$ cat src/rtl/program_loader_if.sv
// Byte-stream input and RAM write port of the program loader.
// The master side feeds bytes and observes writes; the slave side is the loader.
interface program_loader_if #(
    parameter int ADDR_W = 14,
    parameter int DATA_W = 10
);
    logic [7:0]        in_data;
    logic              in_valid;
    logic              in_ready;
    logic [ADDR_W-1:0] mem_addr;
    logic [DATA_W-1:0] mem_wdata;
    logic              mem_we;

    modport master (
        output in_data, in_valid,
        input  in_ready, mem_addr, mem_wdata, mem_we
    );

    modport slave (
        input  in_data, in_valid,
        output in_ready, mem_addr, mem_wdata, mem_we
    );
endinterface

$ cat src/rtl/program_loader.sv
// Streams a length-prefixed byte image into RAM as 10-bit words, holding the CPU in reset until done.
// Optional trailing XOR checksum byte enabled by defining PROGRAM_LOADER_CHECKSUM_EN.
module program_loader #(
    parameter int ADDR_W    = 14,
    parameter int DATA_W    = 10,
    parameter int BASE_ADDR = 0
) (
    input  logic              clk,
    input  logic              rst,
    program_loader_if.slave   bus,
    output logic              cpu_rst,
    output logic              done,
    output logic              error,
    output logic [ADDR_W-1:0] load_count
);

    localparam logic [ADDR_W-1:0] BASE = ADDR_W'(BASE_ADDR);

    typedef enum logic [2:0] {
        S_HDR_LO,
        S_HDR_HI,
        S_DATA_LO,
        S_DATA_HI,
        S_CHK,
        S_DONE,
        S_ERR
    } state_e;

    state_e            state_q, state_d;
    logic [ADDR_W-1:0] count_q, count_d;
    logic [ADDR_W-1:0] load_count_q, load_count_d;
    logic [ADDR_W-1:0] mem_addr_q, mem_addr_d;
    logic [DATA_W-1:0] mem_wdata_q, mem_wdata_d;
    logic [7:0]        lo_q, lo_d;
    logic              mem_we_q, mem_we_d;
    logic              done_q, done_d;
    logic              error_q, error_d;
    logic              cpu_rst_q, cpu_rst_d;
    logic              in_ready;
    logic              accept;
    logic              last_word;
    state_e            finish_state;
`ifdef PROGRAM_LOADER_CHECKSUM_EN
    logic [7:0]        chk_q, chk_d;
`endif

    function automatic logic hdr_hi_ok(input logic [7:0] b);
        return b[7:6] == 2'b00;
    endfunction

    function automatic logic data_hi_ok(input logic [7:0] b);
        return b[7:2] == 6'b0;
    endfunction

    function automatic logic [DATA_W-1:0] assemble_word(input logic [7:0] hi, input logic [7:0] lo);
        return DATA_W'({hi[1:0], lo});
    endfunction

    assign in_ready  = (state_q != S_DONE) && (state_q != S_ERR);
    assign accept    = bus.in_valid && in_ready;
    assign last_word = (load_count_q + ADDR_W'(1)) == count_q;

`ifdef PROGRAM_LOADER_CHECKSUM_EN
    assign finish_state = S_CHK;
`else
    assign finish_state = S_DONE;
`endif

    always_comb begin
        state_d      = state_q;
        count_d      = count_q;
        load_count_d = load_count_q;
        mem_addr_d   = mem_addr_q;
        mem_wdata_d  = mem_wdata_q;
        lo_d         = lo_q;
        mem_we_d     = 1'b0;
        done_d       = done_q;
        error_d      = error_q;
`ifdef PROGRAM_LOADER_CHECKSUM_EN
        chk_d        = chk_q;
`endif

        case (state_q)
            S_HDR_LO: begin
                if (accept) begin
                    lo_d    = bus.in_data;
                    state_d = S_HDR_HI;
                end
            end
            S_HDR_HI: begin
                if (accept) begin
                    if (!hdr_hi_ok(bus.in_data)) begin
                        state_d = S_ERR;
                        error_d = 1'b1;
                    end else begin
                        count_d = ADDR_W'({bus.in_data[5:0], lo_q});
                        state_d = ({bus.in_data[5:0], lo_q} == 14'd0) ? finish_state : S_DATA_LO;
                    end
                end
            end
            S_DATA_LO: begin
                if (accept) begin
                    lo_d    = bus.in_data;
                    state_d = S_DATA_HI;
`ifdef PROGRAM_LOADER_CHECKSUM_EN
                    chk_d   = chk_q ^ bus.in_data;
`endif
                end
            end
            S_DATA_HI: begin
                if (accept) begin
                    if (!data_hi_ok(bus.in_data)) begin
                        // Bad word is dropped; earlier words stay in RAM.
                        state_d = S_ERR;
                        error_d = 1'b1;
                    end else begin
                        mem_we_d     = 1'b1;
                        mem_wdata_d  = assemble_word(bus.in_data, lo_q);
                        mem_addr_d   = BASE + load_count_q;
                        load_count_d = load_count_q + ADDR_W'(1);
                        state_d      = last_word ? finish_state : S_DATA_LO;
`ifdef PROGRAM_LOADER_CHECKSUM_EN
                        chk_d        = chk_q ^ bus.in_data;
`endif
                    end
                end
            end
            S_CHK: begin
`ifdef PROGRAM_LOADER_CHECKSUM_EN
                if (accept) begin
                    if (bus.in_data == chk_q) begin
                        state_d = S_DONE;
                        done_d  = 1'b1;
                    end else begin
                        state_d = S_ERR;
                        error_d = 1'b1;
                    end
                end
`endif
            end
            // Entering DONE straight from a write raises done one edge later, after the write cycle.
            S_DONE: done_d = 1'b1;
            S_ERR:  ;
            default: state_d = S_ERR;
        endcase

        cpu_rst_d = ~done_d;
    end

    always_ff @(posedge clk) begin
        if (rst) begin
            state_q      <= S_HDR_LO;
            load_count_q <= '0;
            mem_addr_q   <= BASE;
            mem_wdata_q  <= '0;
            mem_we_q     <= 1'b0;
            done_q       <= 1'b0;
            error_q      <= 1'b0;
            cpu_rst_q    <= 1'b1;
`ifdef PROGRAM_LOADER_CHECKSUM_EN
            chk_q        <= '0;
`endif
        end else begin
            state_q      <= state_d;
            load_count_q <= load_count_d;
            mem_addr_q   <= mem_addr_d;
            mem_wdata_q  <= mem_wdata_d;
            mem_we_q     <= mem_we_d;
            done_q       <= done_d;
            error_q      <= error_d;
            cpu_rst_q    <= cpu_rst_d;
`ifdef PROGRAM_LOADER_CHECKSUM_EN
            chk_q        <= chk_d;
`endif
        end
    end

    // Byte and count holding registers are always written before being read.
    always_ff @(posedge clk) begin
        lo_q    <= lo_d;
        count_q <= count_d;
    end

    assign bus.in_ready  = in_ready;
    assign bus.mem_addr  = mem_addr_q;
    assign bus.mem_wdata = mem_wdata_q;
    assign bus.mem_we    = mem_we_q;
    assign cpu_rst       = cpu_rst_q;
    assign done          = done_q;
    assign error         = error_q;
    assign load_count    = load_count_q;

endmodule

$ cat src/flat_wrapper.sv
// flat-port wrapper written by rule: the top's interface ports become plain ports
module program_loader_flat 
#(
    parameter int ADDR_W    = 14,
    parameter int DATA_W    = 10,
    parameter int BASE_ADDR = 0
)
  (clk, rst, cpu_rst, done, error, load_count, bus_in_data, bus_in_valid, bus_in_ready, bus_mem_addr, bus_mem_wdata, bus_mem_we);
  program_loader_if #(.ADDR_W(ADDR_W), .DATA_W(DATA_W)) bus_i ();
  input  logic clk;
  input  logic rst;
  output logic cpu_rst;
  output logic done;
  output logic error;
  output logic [ADDR_W-1:0] load_count;
  input wire logic [$bits(bus_i.in_data)-1:0] bus_in_data;
  input wire logic [$bits(bus_i.in_valid)-1:0] bus_in_valid;
  output wire logic [$bits(bus_i.in_ready)-1:0] bus_in_ready;
  output wire logic [$bits(bus_i.mem_addr)-1:0] bus_mem_addr;
  output wire logic [$bits(bus_i.mem_wdata)-1:0] bus_mem_wdata;
  output wire logic [$bits(bus_i.mem_we)-1:0] bus_mem_we;
  assign bus_i.in_data = bus_in_data;
  assign bus_i.in_valid = bus_in_valid;
  assign bus_in_ready = bus_i.in_ready;
  assign bus_mem_addr = bus_i.mem_addr;
  assign bus_mem_wdata = bus_i.mem_wdata;
  assign bus_mem_we = bus_i.mem_we;
  program_loader #(.ADDR_W(ADDR_W), .DATA_W(DATA_W), .BASE_ADDR(BASE_ADDR)) u_core (.clk(clk), .rst(rst), .bus(bus_i), .cpu_rst(cpu_rst), .done(done), .error(error), .load_count(load_count));
endmodule
$ cat config.mk
export PLATFORM = ihp-sg13g2
export DESIGN_NAME = program_loader_flat
export DESIGN_NICKNAME = d
export VERILOG_FILES = /design/src/rtl/program_loader_if.sv /design/src/rtl/program_loader.sv /design/src/flat_wrapper.sv
export SDC_FILE = /design/constraint.sdc
export NUM_CORES = 1
export LEC_CHECK = 0
export CORE_MARGIN = 18
export CORE_UTILIZATION = 50
export DETAILED_ROUTE_END_ITERATION = 8
export DONT_BUFFER_PORTS = 1
export GPL_TIMING_DRIVEN = 0
export PLACE_DENSITY = 0.73
export SLEW_MARGIN = 20
export SYNTH_ARGS = -nofsm -noshare
export SYNTH_HDL_FRONTEND = slang
export SYNTH_SLANG_ARGS = --single-unit
export TNS_END_PERCENT = 20
$ cat constraint.sdc
create_clock -name clk -period 1.33 [get_ports clk]
set_input_delay 0.266 -clock clk [delete_from_list [all_inputs] [get_ports clk]]
set_output_delay 0.266 -clock clk [all_outputs]
set_load 0.01 [all_outputs]
==> impl_metrics.py, run 1 <==
metrics = {
    "status": {
        "run_status": "finished, violations left",
        "violations": "fanout limit, setup timing",
    },
    "sta": {
        "fmax_mhz": 672,
        "period_minus_slack_ns": 1.49,
        "hold_viol": 0,
        "drv_fanout": 1,
        "rsz0062_at_grt": "true",
        "fin_crit_sh": 1.12,
        "worst_slew_pin_slew_ns": 0.270,
        "drv_slew": 0,
        "setup_ws_ns": -0.158,
        "slew_headroom": 0.892,
        "finClkSkew_ns": 0.00476,
        "setup_viol": 4,
    },
    "worst_setup_path": {
        "rr_endpoint": "u_core.state_q[2]",
        "rr_startpoint": "u_core.load_count[5]",
        "startpoint_type": "flop",
        "startpoint": "u_core.load_count[5]",
        "crit_required_ns": 1.55,
        "cpLargestDelayFamily": "simple AND/OR/NAND/NOR gates",
        "r2r_slack_ns": -0.16,
        "cp_slowest_stage_delay_ns": 0.21,
        "crit_path_end": "u_core.state_q[2]",
        "cp_num_buf_inv": 3,
        "critPathMostFrequentCell": "a21o_1",
        "crit_fanout": 4,
        "reg2reg_depth": 9,
        "critPathKind": "flop to flop",
        "cp_slowest_cell": "dfrbpq_2",
        "endpoint_kind": "flop",
        "cp_data_arrival_time_ns": 1.71,
        "path_cells": "buf_8 -> buf_16 -> and4_2 -> and3_2 -> a21o_1 -> nand3_1 -> nor4_2 -> buf_2 -> a21o_1",
        "crit_cells": 9,
    },
    "grt": {
        "grt-ovfl-total": 0,
        "grt_max_degree": 17,
        "antenna_found_initial": 0,
        "grt_pass1_wl_um": 18400,
        "track_usage": 0.0789,
        "grt_pass1_vias": 2554,
    },
    "logic_synthesis": {
        "synth.most_common_cell": "dfrbpq_1",
        "postSynthAreaPerCell_um2": 17.8,
        "netlist_area_mm2": 0.00616,
        "yosysUniqueCellTypes": 32,
        "synthCells": 345,
        "synthTopCellsByArea": "dfrbpq_1 (53%), nand2_1 (7.2%), mux2_1 (6.8%)",
        "ys_seq_area_frac": 0.533,
        "synth_commonest_cells": "dfrbpq_1 (67), nand2_1 (61), a21oi_1 (31)",
        "synth-seq-cells": 67,
        "ys_warn_count": 1,
        "synthDominantCellAreaShare": 0.533,
        "synth_top_area_cell": "dfrbpq_1",
        "synthFlopType": "dfrbpq_1",
    },
    "floorplan": {
        "die_h_um": 147,
        "rows": 29,
        "io_pins": 54,
        "die_w_um": 147,
        "dieArea_mm2": 0.0216,
        "initial_utilization": 0.509,
        "core_area_mm2": 0.0121,
        "taps": 0,
    },
    "power": {
        "switching_share": 0.182,
        "power_density_mw_per_mm2": 668,
        "ir_worst_vdd_mv": 13.3,
        "power_frac_seq": 0.608,
        "power_w": 0.00509,
        "comb_power_share": 0.091,
        "p_switching_w": 0.000923,
        "internal_power_w": 0.00416,
        "p_leak_nw": 323,
        "p_clk_frac": 0.300,
    },
    "finish": {
        "area_growth_pct": 23.6,
        "diodes": 0,
        "drive_gt1_frac": 0.128,
        "fill_cells": 620,
        "fin_util": 0.629,
        "register_area_mm2": 0.00330,
        "nets": 478,
        "multi_input_area_mm2": 0.00264,
    },
    "job": {
        "maxCapViolCount": 0,
    },
    "drt": {
        "ant_nets": 0,
        "vias_per_cell": 5.63,
        "drc": 0,
        "drt-initial-drc-count": 191,
        "drt-wirelength-per-cell_um": 25.1,
        "dr_total_vias": 2692,
        "wl_um": 12000,
        "dr.pass1.iters": 4,
    },
    "cts": {
        "cts_root_buf": "buf_4",
        "cts_tree": "built",
        "insertion_delay_ns": 0.33,
        "h-tree-depth": 4,
        "numCtsBuffers": 17,
        "clkSinkCount": 67,
        "clk_pin_slew_worst_paths_ns": 0.03,
        "postCtsHoldBufs": 0,
        "cts_buffer_depth": 2,
    },
    "min_path": {
        "min_path_type": "input port to flop",
    },
    "place": {
        "place_congestion": 0.492,
        "port_buffers": 0,
        "dp_hpwl_um": 8900,
    },
}
[stage by stage]
stage | area [um2] | hold slack (ns) | cells | worst slack [ns] | TNS [ns]
floorplan | 6640 | 0.283 | 411 | 0.0484 | 0
global placement | 6640 | 0.309 | 411 | -0.242 | -6.67
detailed placement | 6750 | 0.318 | 427 | -0.530 | -13.77
CTS | 7400 | 0.0136 | 465 | -0.127 | -1.33
global route | 7610 | 0.00334 | 478 | -0.214 | -0.758
finish | 7610 | 0.0266 | 478 | -0.158 | -0.451
[flip-flops by register name (all words and copies together) (netlist names), 3 cells and up]
register / count
u_core.lo_q: 8
u_core.bus.mem_addr: 14
u_core.bus.mem_wdata: 10
u_core.load_count: 14
u_core.state_q: 3
u_core.count_q: 14
[routing by layer]
metal / track usage / routed length [um] / part of all wire
Metal2: 0.200 / 6270 / 0.52
Metal3: 0.123 / 5260 / 0.44
Metal4: 0.00259 / 466 / 0.039
Metal5: 0 / 20 / 0.0017
[power by group through the flow]
stage | sequential, W | combinational (W) | clock [W]
4_1_cts | 0.00309 | 0.000435 | 0.00156
5_1_grt | 0.00311 | 0.000511 | 0.00166
6_report | 0.00309 | 0.000465 | 0.00153
2_1_floorplan | 0.00308 | 0.000365 | 0
3_3_place_gp | 0.00312 | 0.000405 | 0
3_5_place_dp | 0.00312 | 0.000432 | 0
[cell usage in the layout, fill, tap and decap left out, types with 10 or more instances in the layout]
cell type / netlist / routed
a21oi_1: 31 / 29
buf_1: 8 / 29
buf_2: 6 / 12
buf_8: 4 / 24
dfrbpq_1: 67 / 58
inv_1: 7 / 19
mux2_1: 23 / 23
nand2_1: 61 / 61
nand3_1: 10 / 10
nor2_1: 28 / 28
nor2b_1: 10 / 10
tiehi: 1 / 67
xnor2_1: 12 / 12
xor2_1: 14 / 14
[worst min path at each step]
stage	startpoint	to	cells after the start
5_1_grt	bus_in_valid	u_core.bus.mem_we	2
3_3_place_gp	u_core.lo_q[3]	u_core.count_q[3]	2
6_report	bus_in_valid	u_core.bus.mem_we	2
3_5_place_dp	u_core.lo_q[3]	u_core.count_q[3]	2
4_1_cts	bus_in_valid	u_core.bus.mem_we	2
2_1_floorplan	u_core.lo_q[3]	u_core.count_q[3]	2
[logic make-up after synthesis]
| family | after synthesis | synth area share |
|---|---|---|
| xor gates and xnor gates | 26 | 0.0613 |
| other | 1 | 0.00118 |
| buffers and inverters | 25 | 0.0398 |
| AOI/OAI and AO/OA | 50 | 0.0801 |
| muxes | 23 | 0.0678 |
| DFF | 67 | 0.533 |
| and+or+nand+nor | 153 | 0.217 |
[what timing repair did]
| action | 4_1_cts | 5_1_grt |
|---|---|---|
| gates resized for setup | 28 | 18 |
| pin swaps | 11 | 9 |
| endpoints found under the setup margin | 44 | 37 |
| hold endpoints to repair | 0 | 0 |
| setup buffers | 8 | 13 |
[worst reg2reg max path, stage by stage, from the launching register on]
cell and delay [ns]:
dfrbpq_2 0.21, buf_8 0.09, buf_16 0.06, and4_2 0.21, and3_2 0.17, a21o_1 0.11
nand3_1 0.13, nor4_2 0.17, buf_2 0.13, a21o_1 0.11
[area by class of cell]
cell class / instances / share of cell area
Clock inverter: 13 / 0.00930
Multi-Input combinational cell: 252 / 0.346
Sequential cell: 67 / 0.433
Clock buffer: 17 / 0.0515
Tie cell: 67 / 0.0639
Timing Repair Buffer: 37 / 0.0615
Buffer: 18 / 0.0288
Inverter: 7 / 0.00524
(Power assumes the default switching activity.)
==> run 2: changes to the inputs <==
--- a/config.mk
+++ b/config.mk
@@ -5,6 +5,7 @@
 export SDC_FILE = /design/constraint.sdc
 export NUM_CORES = 1
 export LEC_CHECK = 0
+export CORE_ASPECT_RATIO = 0.8
 export CORE_MARGIN = 18
 export CORE_UTILIZATION = 50
 export DETAILED_ROUTE_END_ITERATION = 8
==> run 2 against run 1 <==
  * The run still ends with fanout limit, setup timing unresolved
  * Sequential power hardly changed
  * Clock skew is 0.00098 ns higher
  * Critical endpoint unchanged
  * Sequential share of layout area is 0.58 points higher
  * First-iteration DRC count is 23% lower
  * Die area is 0.23% higher
  * Cell count is 0.21% higher
  * Clock power hardly changed
  * Core utilization is 0.91 points lower
  * Highest routed layer is now Metal4
  * Maximum frequency is 7.2% higher
  * Critical path type unchanged
==> impl_metrics.py, run 2 (same netlist as run 1, synthesis figures left out) <==
metrics = {
    "min_path": {
        "min_to": "u_core.bus.mem_we",
        "min_path_type": "input port to flop",
        "whs_path_depth": 2,
        "hp-start": "bus_in_valid",
    },
    "drt": {
        "wl_um": 12200,
        "vias_per_cell": 5.64,
        "route.layer.metal2.wl_um": 6230,
        "dr_total_vias": 2701,
        "dr_wl_metal4_um": 656,
        "wl_metal3_um": 5290,
        "drt-wirelength-per-cell_um": 25.4,
        "dr.pass1.iters": 4,
        "drc": 0,
        "drt-initial-drc-count": 147,
        "ant_nets": 0,
    },
    "floorplan": {
        "dieArea_mm2": 0.0216,
        "io_pins": 54,
        "initial_utilization": 0.508,
        "core_area_mm2": 0.0121,
        "taps": 0,
        "die_w_um": 160,
        "rows": 26,
        "die_h_um": 135,
    },
    "grt": {
        "grt_pass1_wl_um": 18400,
        "antenna_found_initial": 0,
        "use_metal2": 0.201,
        "grt-ovfl-total": 0,
        "grt_pass1_vias": 2649,
        "track_usage": 0.0776,
        "use_metal3": 0.120,
        "busiest_layer": "Metal2",
        "grt_max_degree": 17,
        "grtUsagemetal4": 0.00131,
    },
    "sta": {
        "slew_headroom": 0.893,
        "drv_slew": 0,
        "fin_crit_sh": 1.04,
        "rsz0062_at_grt": "true",
        "setup_ws_ns": -0.0582,
        "fmax_mhz": 720,
        "drv_fanout": 1,
        "period_minus_slack_ns": 1.39,
        "worst_slew_pin_slew_ns": 0.269,
        "final.setup.tns_ns": -0.141,
        "finClkSkew_ns": 0.00574,
        "setup_viol": 3,
        "hold_viol": 0,
    },
    "job": {
        "maxCapViolCount": 0,
    },
    "worst_setup_path": {
        "crit_required_ns": 1.54,
        "crit_fanout": 5,
        "critPathMostFrequentCell": "a21o_1",
        "rr_endpoint": "u_core.state_q[2]",
        "cp_data_arrival_time_ns": 1.60,
        "endpoint_kind": "flop",
        "startpoint_type": "flop",
        "rr_startpoint": "u_core.load_count[4]",
        "reg2reg_depth": 7,
        "path_cells": "buf_8 -> and4_2 -> and3_2 -> a21o_1 -> nand3_1 -> nor4_2 -> a21o_1",
        "cp_slowest_cell": "nor4_2",
        "cp_slowest_stage_delay_ns": 0.24,
        "critPathKind": "flop to flop",
        "r2r_slack_ns": -0.06,
    },
    "finish": {
        "nets": 479,
        "drive_gt1_frac": 0.129,
        "diodes": 0,
        "fin_util": 0.620,
        "layout_common_cells": "tiehi (67), nand2_1 (60), dfrbpq_1 (57)",
        "final_cell_area_mm2": 0.00752,
        "final_common_cell": "tiehi",
        "area_growth_pct": 22.1,
    },
    "place": {
        "port_buffers": 0,
        "place_congestion": 0.483,
        "dpl_cell_area_mm2": 0.00675,
        "dp_hpwl_um": 9120,
    },
    "cts": {
        "clk_pin_slew_worst_paths_ns": 0.03,
        "cts_root_buf": "buf_4",
        "clkSinkCount": 67,
        "numCtsBuffers": 17,
        "cts_tree": "built",
        "insertion_delay_ns": 0.33,
        "cts_buffer_depth": 2,
        "h-tree-depth": 4,
    },
    "power": {
        "power_frac_seq": 0.610,
        "comb_power_share": 0.092,
        "ir_worst_vdd_mv": 16.1,
        "switching_share": 0.180,
        "p_switching_w": 0.000917,
        "p_clk_frac": 0.298,
        "internal_power_w": 0.00416,
        "power_density_mw_per_mm2": 676,
        "p_leak_nw": 328,
    },
    "status": {
        "run_status": "finished, violations left",
        "violations": "fanout limit, setup timing",
    },
}
## run 2: power groups by stage
stage	registers, W	clock network [W]	logic, W
3_5_place_dp	0.00312	0	0.000435
4_1_cts	0.00310	0.00155	0.000451
3_3_place_gp	0.00312	0	0.000403
6_report	0.00310	0.00152	0.000468
2_1_floorplan	0.00308	0	0.000365
5_1_grt	0.00311	0.00166	0.000516
## run 2: cell type report
type / instances / area, um2
Clock buffer: 17 / 392
Timing Repair Buffer: 39 / 385
Fill cell: 631 / 4610
Multi-Input combinational cell: 252 / 2650
Buffer: 17 / 183
Tie cell: 67 / 486
Sequential cell: 67 / 3300
Clock inverter: 13 / 70.8
Inverter: 7 / 43.5
## run 2: worst max-delay path: cells and delay by family, from the launching register on
family / cells / cell delay (ns)
compound gates: 2 / 0.27
buf+inv: 1 / 0.08
simple gates: 4 / 0.70
flops: 1 / 0.21
## run 2: timing repair
item / in CTS / in global routing
setup endpoints to repair: 44 / 25
gates resized for setup: 30 / 16
hold buffers: 0 / 0
setup buffers: 20 / 7
pin swaps: 16 / 13
gates cloned: 0 / 0
## run 2: layer usage
layer | part of all wire | up-vias
Metal1 | - | 1426
Metal2 | 0.51 | 1193
Metal3 | 0.43 | 82
Metal4 | 0.054 | 0
Metal5 | 0 | -
## run 2: worst max-delay path by stage
stage / cells after the start / start / end
floorplan: 8 / u_core.load_count[1] / u_core.state_q[0]
global placement: 7 / bus_in_data[6] / u_core.bus.mem_wdata[6]
detailed placement: 9 / bus_in_data[6] / u_core.bus.mem_wdata[7]
CTS: 9 / u_core.load_count[5] / u_core.state_q[2]
global route: 9 / u_core.load_count[4] / u_core.state_q[1]
finish: 7 / u_core.load_count[4] / u_core.state_q[2]
## run 2: per-stage QoR
stage / hold WS (ns) / std cells / worst slack [ns] / total power, W
after floorplan: 0.283 / 411 / 0.0484 / 0.00344
after global placement: 0.318 / 411 / -0.223 / 0.00352
after detailed placement: 0.320 / 427 / -0.507 / 0.00356
after CTS: 0.0344 / 475 / -0.0739 / 0.00509
after global routing: 0.0113 / 479 / -0.137 / 0.00529
final: 0.0386 / 479 / -0.0582 / 0.00508
==> run 3: changes to the inputs <==
--- a/config.mk
+++ b/config.mk
@@ -5,13 +5,13 @@
 export SDC_FILE = /design/constraint.sdc
 export NUM_CORES = 1
 export LEC_CHECK = 0
+export BUFFER_PORTS_ARGS = -buffer_cell sg13g2_buf_2
 export CORE_ASPECT_RATIO = 0.8
-export CORE_MARGIN = 18
+export CORE_MARGIN = 35
 export CORE_UTILIZATION = 50
 export DETAILED_ROUTE_END_ITERATION = 8
-export DONT_BUFFER_PORTS = 1
 export GPL_TIMING_DRIVEN = 0
-export PLACE_DENSITY = 0.73
+export PLACE_DENSITY = 0.76
 export SLEW_MARGIN = 20
 export SYNTH_ARGS = -nofsm -noshare
 export SYNTH_HDL_FRONTEND = slang
==> constraint.sdc (replaced) <==
create_clock -name clk -period 1.8 [get_ports clk]
set_input_delay 0.36 -clock clk [delete_from_list [all_inputs] [get_ports clk]]
set_output_delay 0.36 -clock clk [all_outputs]
set_load 0.01 [all_outputs]
==> run 3 against run 2 <==
  * The run ends with fanout limit unresolved
  * Clock skew down 0.0018 ns
  * Total power down 26%
  * Wire length up 2.3%
  * Clock power down 26%
  * Sequential cell count unchanged
  * Maximum frequency down 15%
  * Global-route usage down 2.6 points
  * Non-clock buffer count up 34
  * Cell area up 2.7%
  * Combinational power down 28%
  * Critical path depth up 2
  * Clock-buffer cell count unchanged
  * Critical path type unchanged
  * Critical endpoint is now u_core.bus.mem_addr[4]
  * Largest power group unchanged
  * Highest routed layer unchanged
==> impl_metrics.py, run 3 (same netlist as run 1, synthesis figures left out) <==
metrics = {
    "grt": {
        "grt_pass1_vias": 2784,
        "antenna_found_initial": 0,
        "grt_pass1_wl_um": 18800,
        "track_usage": 0.0516,
        "grt_max_degree": 17,
        "grt-ovfl-total": 0,
    },
    "drt": {
        "wl_um": 12500,
        "wl_metal3_um": 5870,
        "route.layer.metal2.wl_um": 6420,
        "ant_nets": 0,
        "drc": 0,
        "dr_wl_metal4_um": 172,
        "dr.pass1.iters": 4,
        "drt-wirelength-per-cell_um": 24.3,
        "vias_per_cell": 5.28,
        "drt-initial-drc-count": 100,
        "dr_total_vias": 2710,
    },
    "finish": {
        "area_growth_pct": 25.3,
        "fin_cells": 513,
        "nets": 513,
        "diodes": 0,
        "fill_cells": 590,
        "drive_gt1_frac": 0.164,
        "final_cell_area_mm2": 0.00772,
        "layout_common_cells": "dfrbpq_1 (67), tiehi (67), nand2_1 (61)",
        "multi_input_area_mm2": 0.00262,
        "register_area_mm2": 0.00328,
    },
    "floorplan": {
        "dieArea_mm2": 0.0328,
        "die_w_um": 194,
        "io_pins": 54,
        "die_h_um": 169,
        "initial_utilization": 0.526,
        "taps": 0,
        "rows": 25,
        "core_area_mm2": 0.0117,
    },
    "power": {
        "internal_power_w": 0.00307,
        "p_switching_w": 0.000672,
        "switching_share": 0.179,
        "p_leak_nw": 288,
        "power_frac_seq": 0.611,
        "comb_power_share": 0.089,
        "power_density_mw_per_mm2": 485,
        "p_clk_frac": 0.299,
        "ir_worst_vdd_mv": 8.86,
    },
    "worst_setup_path": {
        "rr_endpoint": "u_core.bus.mem_addr[4]",
        "r2r_slack_ns": 0.16,
        "startpoint": "u_core.state_q[0]",
        "crit_fanout": 8,
        "critPathKind": "flop to flop",
        "rr_startpoint": "u_core.state_q[0]",
        "crit_required_ns": 2.00,
        "crit_path_end": "u_core.bus.mem_addr[4]",
        "endpoint_kind": "flop",
        "startpoint_type": "flop",
        "cp_data_arrival_time_ns": 1.84,
        "reg2reg_depth": 9,
    },
    "place": {
        "port_buffers": 52,
        "place_congestion": 0.506,
        "dp_hpwl_um": 9920,
        "dpl.cell_count": 480,
        "dpl_cell_area_mm2": 0.00723,
    },
    "status": {
        "run_status": "finished, violations left",
        "violations": "fanout limit",
    },
    "sta": {
        "fin_crit_sh": 0.911,
        "period_minus_slack_ns": 1.64,
        "hold_viol": 0,
        "rsz0062_at_grt": "false",
        "drv_fanout": 1,
        "finClkSkew_ns": 0.00392,
        "drv_slew": 0,
        "slew_headroom": 0.873,
        "setup_viol": 0,
        "worst_slew_pin_slew_ns": 0.319,
        "fmax_mhz": 610,
    },
    "min_path": {
        "min_path_type": "input port to flop",
    },
    "cts": {
        "cts_setup_buffers": 0,
        "cts_buffer_depth": 2,
        "h-tree-depth": 4,
        "cts_root_buf": "buf_4",
        "postCtsHoldBufs": 0,
        "clk_pin_slew_worst_paths_ns": 0.04,
        "numCtsBuffers": 17,
        "clkSinkCount": 67,
        "ctsResizeCount": 0,
        "insertion_delay_ns": 0.33,
        "cts_tree": "built",
    },
    "job": {
        "maxCapViolCount": 0,
    },
}
run 3: per-stage QoR:
stage | hold WS [ns] | setup slack, ns | total power, W | util | setup TNS (ns)
after global placement | 0.281 | 0.0937 | 0.00261 | 0.607 | 0
after global routing | 0.202 | 0.0170 | 0.00387 | 0.659 | 0
final | 0.227 | 0.161 | 0.00374 | 0.659 | 0
after detailed placement | 0.285 | -0.170 | 0.00264 | 0.618 | -2.39
after floorplan | 0.283 | 0.463 | 0.00255 | - | 0
after CTS | 0.213 | 0.0306 | 0.00376 | 0.657 | 0
run 3: layout make-up:
type | count | share of cell area
tie cells | 67 | 0.0630
plain buffers | 18 | 0.0268
clock inverters | 13 | 0.00917
multi-input cells | 252 | 0.340
repair buffers | 72 | 0.0802
flip-flops and latches | 67 | 0.425
inverters | 7 | 0.00494
clock buffers | 17 | 0.0508
run 3: routing by layer:
metal | vias to the layer above | share of wire | track usage
Metal1 | 1493 | - | -
Metal2 | 1178 | 0.52 | 0.118
Metal3 | 39 | 0.47 | 0.0904
Metal4 | 0 | 0.014 | 0
Metal5 | - | 0 | 0
run 3: worst min path at each step:
stage | startpoint | end | slack (ns) | cells past startpoint
4_1_cts | bus_in_data[6] | u_core.lo_q[6] | 0.21 | 2
6_report | bus_in_data[6] | u_core.lo_q[6] | 0.23 | 2
5_1_grt | bus_in_data[6] | u_core.lo_q[6] | 0.20 | 2
2_1_floorplan | u_core.lo_q[3] | u_core.count_q[3] | 0.28 | 2
3_5_place_dp | u_core.error | u_core.error | 0.28 | 2
3_3_place_gp | u_core.bus.mem_addr[2] | u_core.bus.mem_addr[2] | 0.28 | 2
run 3: critical path: stages (launching register included):
cell	delay [ns]
dfrbpq_1	0.26
nand3b_1	0.19
nor4_2	0.15
buf_2	0.14
buf_2	0.10
buf_1	0.17
buf_2	0.13
buf_1	0.17
nand2_1	0.10
a21oi_1	0.09
run 3: power by group through the flow:
stage | clock network, W | registers, W | logic [W]
5_1_grt | 0.00120 | 0.00230 | 0.000370
4_1_cts | 0.00114 | 0.00229 | 0.000331
3_3_place_gp | 0 | 0.00230 | 0.000311
2_1_floorplan | 0 | 0.00228 | 0.000270
3_5_place_dp | 0 | 0.00231 | 0.000328
6_report | 0.00112 | 0.00229 | 0.000335
